### src/rtl/exp7_unidade_controle_pkg.sv
// State codes shared by the Experiencia 7 control unit and anything that
// decodes db_estado.
package exp7_unidade_controle_pkg;

  localparam int STATE_W = 5;

  localparam logic [STATE_W-1:0] INICIAL        = 5'd0;
  localparam logic [STATE_W-1:0] PREPARACAO     = 5'd1;
  localparam logic [STATE_W-1:0] REGISTRA_NIVEL = 5'd2;
  localparam logic [STATE_W-1:0] INICIO_RODADA  = 5'd3;
  localparam logic [STATE_W-1:0] MOSTRA         = 5'd4;
  localparam logic [STATE_W-1:0] PROXIMO_MOSTRA = 5'd5;
  localparam logic [STATE_W-1:0] INICIA_JOGADA  = 5'd6;
  localparam logic [STATE_W-1:0] ESPERA         = 5'd7;
  localparam logic [STATE_W-1:0] REGISTRA       = 5'd8;
  localparam logic [STATE_W-1:0] FEEDBACK       = 5'd9;
  localparam logic [STATE_W-1:0] COMPARA        = 5'd10;
  localparam logic [STATE_W-1:0] PROXIMA_JOGADA = 5'd11;
  localparam logic [STATE_W-1:0] PROXIMA_RODADA = 5'd12;
  localparam logic [STATE_W-1:0] PROXIMA_NOVA   = 5'd13;
  localparam logic [STATE_W-1:0] ESPERA_NOVA    = 5'd14;
  localparam logic [STATE_W-1:0] GRAVA_NOVA     = 5'd15;
  localparam logic [STATE_W-1:0] FIM_GANHOU     = 5'd16;
  localparam logic [STATE_W-1:0] FIM_PERDEU     = 5'd17;
  localparam logic [STATE_W-1:0] FIM_TIMEOUT    = 5'd18;

endpackage

### src/rtl/exp7_unidade_controle.sv
// Moore control unit for the memory game: sequences setup, sequence display,
// player repetition with feedback and the optional mode-2 round extension.
module exp7_unidade_controle
  import exp7_unidade_controle_pkg::*;
(
  input  logic         clock,
  input  logic         reset,
  input  logic         iniciar,
  input  logic         jogada_feita,
  input  logic         jogada_correta,
  input  logic         enderecoIgualRodada,
  input  logic         nivel_jogadas_reg,
  input  logic         nivel_tempo_reg,
  input  logic         modo2_reg,
  input  logic         meioCR,
  input  logic         fimCR,
  input  logic         meioTempo,
  input  logic         fimTempo,
  input  logic         meioTM,
  input  logic         fimTM,
  output logic         zeraR,
  output logic         registraN,
  output logic         registraR,
  output logic         gravaM,
  output logic         zeraC,
  output logic         contaC,
  output logic         zeraCR,
  output logic         contaCR,
  output logic         zeraTM,
  output logic         contaTM,
  output logic         zeraTempo,
  output logic         contaTempo,
  output logic         ativa_leds_mem,
  output logic         ativa_leds_jog,
  output logic         toca,
  output logic         pronto,
  output logic         ganhou,
  output logic         perdeu,
  output logic         timeout,
  output logic [4:0]   db_estado
);

  logic [STATE_W-1:0] estado;
  logic [STATE_W-1:0] proximo_estado;
  logic               ultima;
  logic               tout;

  // Game length and play timeout are selected by the registered options.
  assign ultima = nivel_jogadas_reg ? fimCR : meioCR;
  assign tout   = nivel_tempo_reg ? meioTempo : fimTempo;

  always_ff @(posedge clock) begin
    if (reset) estado <= INICIAL;
    else       estado <= proximo_estado;
  end

  always_comb begin
    proximo_estado = INICIAL;
    case (estado)
      INICIAL:        proximo_estado = iniciar ? PREPARACAO : INICIAL;
      PREPARACAO:     proximo_estado = REGISTRA_NIVEL;
      REGISTRA_NIVEL: proximo_estado = INICIO_RODADA;
      INICIO_RODADA:  proximo_estado = MOSTRA;
      MOSTRA: begin
        if (fimTM) proximo_estado = enderecoIgualRodada ? INICIA_JOGADA : PROXIMO_MOSTRA;
        else       proximo_estado = MOSTRA;
      end
      PROXIMO_MOSTRA: proximo_estado = MOSTRA;
      INICIA_JOGADA:  proximo_estado = ESPERA;
      // A play arriving together with the timeout still counts.
      ESPERA: begin
        if (jogada_feita) proximo_estado = REGISTRA;
        else if (tout)    proximo_estado = FIM_TIMEOUT;
        else              proximo_estado = ESPERA;
      end
      REGISTRA:       proximo_estado = FEEDBACK;
      FEEDBACK:       proximo_estado = meioTM ? COMPARA : FEEDBACK;
      COMPARA: begin
        if (!jogada_correta)                     proximo_estado = FIM_PERDEU;
        else if (enderecoIgualRodada && ultima)    proximo_estado = FIM_GANHOU;
        else if (enderecoIgualRodada && modo2_reg) proximo_estado = PROXIMA_NOVA;
        else if (enderecoIgualRodada)              proximo_estado = PROXIMA_RODADA;
        else                                       proximo_estado = PROXIMA_JOGADA;
      end
      PROXIMA_JOGADA: proximo_estado = ESPERA;
      PROXIMA_RODADA: proximo_estado = INICIO_RODADA;
      PROXIMA_NOVA:   proximo_estado = ESPERA_NOVA;
      ESPERA_NOVA: begin
        if (jogada_feita) proximo_estado = GRAVA_NOVA;
        else if (tout)    proximo_estado = FIM_TIMEOUT;
        else              proximo_estado = ESPERA_NOVA;
      end
      GRAVA_NOVA:     proximo_estado = PROXIMA_RODADA;
      FIM_GANHOU:     proximo_estado = iniciar ? PREPARACAO : FIM_GANHOU;
      FIM_PERDEU:     proximo_estado = iniciar ? PREPARACAO : FIM_PERDEU;
      FIM_TIMEOUT:    proximo_estado = iniciar ? PREPARACAO : FIM_TIMEOUT;
      default:        proximo_estado = INICIAL;
    endcase
  end

  always_comb begin
    zeraR          = 1'b0;
    registraN      = 1'b0;
    registraR      = 1'b0;
    gravaM         = 1'b0;
    zeraC          = 1'b0;
    contaC         = 1'b0;
    zeraCR         = 1'b0;
    contaCR        = 1'b0;
    zeraTM         = 1'b0;
    contaTM        = 1'b0;
    zeraTempo      = 1'b0;
    contaTempo     = 1'b0;
    ativa_leds_mem = 1'b0;
    ativa_leds_jog = 1'b0;
    toca           = 1'b0;
    pronto         = 1'b0;
    ganhou         = 1'b0;
    perdeu         = 1'b0;
    timeout        = 1'b0;
    case (estado)
      PREPARACAO: begin
        zeraR     = 1'b1;
        zeraC     = 1'b1;
        zeraCR    = 1'b1;
        zeraTM    = 1'b1;
        zeraTempo = 1'b1;
      end
      REGISTRA_NIVEL: registraN = 1'b1;
      INICIO_RODADA: begin
        zeraC  = 1'b1;
        zeraTM = 1'b1;
      end
      MOSTRA: begin
        ativa_leds_mem = 1'b1;
        toca           = 1'b1;
        contaTM        = 1'b1;
      end
      PROXIMO_MOSTRA: begin
        contaC = 1'b1;
        zeraTM = 1'b1;
      end
      INICIA_JOGADA: begin
        zeraC     = 1'b1;
        zeraTempo = 1'b1;
      end
      ESPERA:         contaTempo = 1'b1;
      REGISTRA: begin
        registraR = 1'b1;
        zeraTM    = 1'b1;
      end
      FEEDBACK: begin
        ativa_leds_jog = 1'b1;
        toca           = 1'b1;
        contaTM        = 1'b1;
      end
      PROXIMA_JOGADA, PROXIMA_NOVA: begin
        contaC    = 1'b1;
        zeraTempo = 1'b1;
      end
      PROXIMA_RODADA: contaCR = 1'b1;
      ESPERA_NOVA:    contaTempo = 1'b1;
      GRAVA_NOVA: begin
        gravaM    = 1'b1;
        registraR = 1'b1;
      end
      FIM_GANHOU: begin
        pronto = 1'b1;
        ganhou = 1'b1;
      end
      FIM_PERDEU: begin
        pronto = 1'b1;
        perdeu = 1'b1;
      end
      FIM_TIMEOUT: begin
        pronto  = 1'b1;
        timeout = 1'b1;
      end
      default: ;
    endcase
  end

  assign db_estado = estado;

endmodule

### config.mk
export PLATFORM = ihp-sg13g2
export DESIGN_NAME = exp7_unidade_controle
export DESIGN_NICKNAME = d
export VERILOG_FILES = /design/src/rtl/exp7_unidade_controle_pkg.sv /design/src/rtl/exp7_unidade_controle.sv
export SDC_FILE = /design/constraint.sdc
export NUM_CORES = 1
export LEC_CHECK = 0
export BUFFER_PORTS_ARGS = -buffer_cell sg13g2_buf_4
export CORE_AREA = 18 18 81 84
export DETAILED_ROUTE_END_ITERATION = 8
export DIE_AREA = 0 0 99 102
export SYNTH_ARGS = -nofsm -noshare
export SYNTH_HDL_FRONTEND = slang
export SYNTH_SLANG_ARGS = --single-unit
### constraint.sdc
create_clock -name clock -period 0.9 [get_ports clock]
set_input_delay 0.18 -clock clock [delete_from_list [all_inputs] [get_ports clock]]
set_output_delay 0.18 -clock clock [all_outputs]
set_load 0.01 [all_outputs]
==> run_results.csv <==
group,metric,value,unit
floorplan,fp-row-count,17,
logic_synthesis,postSynthCellCount,126,
sta,finalHoldViolCount,0,
final_layout,areaGrowthSynthToFinish,107,%
final_layout,final_cell_area,2970,um2
worst_setup_path,rrSetupSlack,-0.18,ns
sta,period_needed,1.10,ns
routing,wl_per_cell,23.6,um
sta,max_clock_freq,910,MHz
worst_hold_path,hold_path.class,"in -> reg",
sta,slew_viol_final,0,
sta,rsz0062_at_grt,"yes",
clock_network,clockBufferDepth,2,
logic_synthesis,yosys_register_bits,5,
worst_setup_path,worstSetupStartpoint,"db_estado[0]$_SDFF_PP0_",
sta,max_slew_margin,93.9,%
power_and_ir_drop,power.density,356,nW/um2
sta,drv_fanout,0,
logic_synthesis,synth_area_per_cell,11.4,um2
placement,place_area,2340,um2
final_layout,antenna_cells,0,
routing,first_pass_iters,4,
worst_setup_path,max_stage_delay,0.21,ns
final_layout,layout_commonest_cell,"buf_1",
clock_network,cts_sinks,5,
power_and_ir_drop,irDropWorstVdd,5.68,mV
placement,portBuffers,38,
floorplan,tapCellCount,0,
clock_network,cts_tree,"built",
logic_synthesis,ys_types,31,
floorplan,start_util,35.8,%
sta,setup_viol,24,
final_layout,drive_gt1_share,47.6,%
logic_synthesis,syn_area,1440,um2
worst_hold_path,whs_path_depth,4,
worst_setup_path,rr_endpoint,"db_estado[3]$_SDFF_PP0_",
worst_setup_path,endpoint_kind,"output pin",
job,drv_cap,0,
status,status,"finished, violations left",
routing,viasPerCell,5.76,
clock_network,clk_pin_slew_worst_paths,0.04,ns
floorplan,dieArea,10100,um2
floorplan,core_area,4010,um2
sta,fin_worst_skew,0.00294,ns
placement,post-dp-hpwl,4.03,mm
placement,gp_congestion,0.496,
worst_setup_path,crit_buf_inv,4,
routing,drt_wl_total,5.81,mm
sta,finalCritPeriodShare,122,%
global_routing,grt_max_degree,9,
floorplan,die_h,102,um
worst_hold_path,min-delay-start,"jogada_correta",
worst_setup_path,crit_top_cell,"buf_2",
final_layout,largest_reg_flops,5,
routing,drtIter0Drc,123,
logic_synthesis,yosysWarnings,1,
worst_setup_path,cp_top_family,"buffers and inverters",
sta,worst_slew_pin_slew,0.152,ns
final_layout,fillCellCount,179,
power_and_ir_drop,power.leakage,98.5,nW
global_routing,grt_overflow,0,
floorplan,io_pins,39,
placement,dp_cells,211,
final_layout,layout_common_cells,"buf_1 (52), buf_4 (33), buf_2 (25), buf_8 (16)",
routing,drtAntennaViolNets,0,
global_routing,grt_usage,7.22,%
routing,drc,0,
worst_setup_path,worstPathMaxFanout,5,
worst_setup_path,required,0.72,ns
clock_network,cts_root_buffer,"buf_2",
worst_setup_path,regToRegStartpoint,"db_estado[2]$_SDFF_PP0_",
floorplan,die_w,99,um
clock_network,htree_levels,1,
worst_setup_path,cp-start-kind,"flip-flop",
worst_setup_path,cpMaxStageDelayCell,"dfrbpq_2",
worst_setup_path,reg2reg_depth,7,
worst_setup_path,path_class,"reg -> out",
global_routing,grt_first_pass_wirelength,8.16,mm
logic_synthesis,seq_area_frac_synth,17.0,%
sta,timing.final.ws_setup,-0.199,ns
worst_setup_path,crit_chain,"buf_2 -> nor2_2 -> and3_2 -> buf_2 -> buf_1 -> buf_4",
global_routing,grt_pass1_vias,1285,
global_routing,antenna_found_initial,0,
final_layout,nets,262,
status,violations,"negative setup slack",
routing,vias,1416,
worst_setup_path,arrival,0.92,ns
clock_network,clk-insertion-delay-late,0.14,ns
worst_hold_path,hold_end,"db_estado[2]$_SDFF_PP0_",
final_layout,stdcell_count,246,
clock_network,cts_buffers,3,
==> cell families after synthesis <==
family                    share of synthesized area (%)
and+or+nand+nor                                    47.1
AOI/OAI and AO/OA                                  20.4
buffers and inverters                              11.4
DFF                                                17.0
muxes                                              2.53
xor gates and xnor gates                           1.01
other                                             0.505
==> timing repair <==
| action | in CTS | in global routing |
|---|---|---|
| hold buffers | 0 | 0 |
| setup buffers | 23 | 13 |
| gates resized for setup | 49 | 29 |
| pin swaps | 16 | 24 |
| endpoints found under the setup margin | 24 | 25 |
==> metrics by stage <==
stage	worst slack, ns	util, %	hold WS [ns]	TNS (ns)	power (mW)
3_3_place_gp	-0.0970	58.2	0.445	-0.852	0.773
4_1_cts	-0.193	68.9	0.312	-3.12	0.975
2_1_floorplan	-0.0512	-	0.328	-0.113	0.588
6_report	-0.199	74.1	0.332	-3.86	1.06
3_5_place_dp	-0.135	58.2	0.449	-1.19	0.777
5_1_grt	-0.258	74.1	0.339	-5.34	1.12
==> layout make-up <==
type	instances	area, um2	share of cell area, %
repair buffers	123	1430	48.3
multi-input cells	104	1180	39.7
clock buffers	3	27.2	0.916
clock inverters	1	5.44	0.183
inverters	5	34.5	1.16
flip-flops and latches	5	254	8.55
tie cells	5	36.3	1.22
==> worst max path at each step <==
stage                         endpoint  slack [ns]  cells past startpoint
4_1_cts                         zeraCR       -0.19                      5
2_1_floorplan                     toca       -0.05                      5
5_1_grt                        contaTM       -0.26                      5
3_5_place_dp   db_estado[2]$_SDFF_PP0_       -0.13                      6
6_report                ativa_leds_mem       -0.20                      6
3_3_place_gp   db_estado[2]$_SDFF_PP0_        -0.1                      6
==> tightest hold or removal path, cell delays in order <==
cell and delay (ns):
buf_4 0.07, and4_1 0.09, a21oi_2 0.04, a21oi_2 0.05
==> power breakdown <==
group	total [mW]	internal, mW	switching, mW
combinational	0.589	0.332	0.258
clock	0.123	0.0686	0.0541
sequential	0.346	0.327	0.0193
==> cells in the mapped netlist <==
| library cell | number | area share, % |
|---|---|---|
| inv_1 | 5 | 1.9 |
| a21oi_2 | 1 | 1.0 |
| and3_2 | 1 | 0.88 |
| buf_1 | 5 | 2.5 |
| buf_2 | 1 | 0.63 |
| a21o_1 | 5 | 4.4 |
| nor2b_2 | 1 | 0.88 |
| nand4_1 | 4 | 3.0 |
| and3_1 | 1 | 0.88 |
| nor2_1 | 18 | 9.1 |
| and4_1 | 3 | 3.0 |
| nor3_1 | 8 | 5.1 |
| nand2b_1 | 7 | 4.4 |
| a221oi_1 | 1 | 1.0 |
| a21oi_1 | 8 | 5.1 |
| or2_1 | 3 | 1.9 |
| and2_1 | 4 | 2.5 |
| nor2b_1 | 7 | 4.4 |
| buf_8 | 2 | 3.3 |
| mux2_1 | 2 | 2.5 |
| nor4_1 | 3 | 2.3 |
| o21ai_1 | 7 | 4.4 |
| nand2_1 | 6 | 3.0 |
| buf_4 | 3 | 3.0 |
| tiehi | 1 | 0.51 |
| a22oi_1 | 6 | 4.5 |
| dfrbpq_1 | 5 | 17 |
| nor3_2 | 2 | 2.3 |
| xnor2_1 | 1 | 1.0 |
| nand3b_1 | 1 | 0.88 |
| nand3_1 | 4 | 2.5 |
==> metal layers <==
layer,routed length [um],vias to the layer above,track usage (%)
Metal2,2980,642,19.7
Metal4,546,0,0.376
Metal3,2290,95,9.85
Metal5,0,-,0
Metal1,-,679,-
Power figures use the tool's default switching activity.
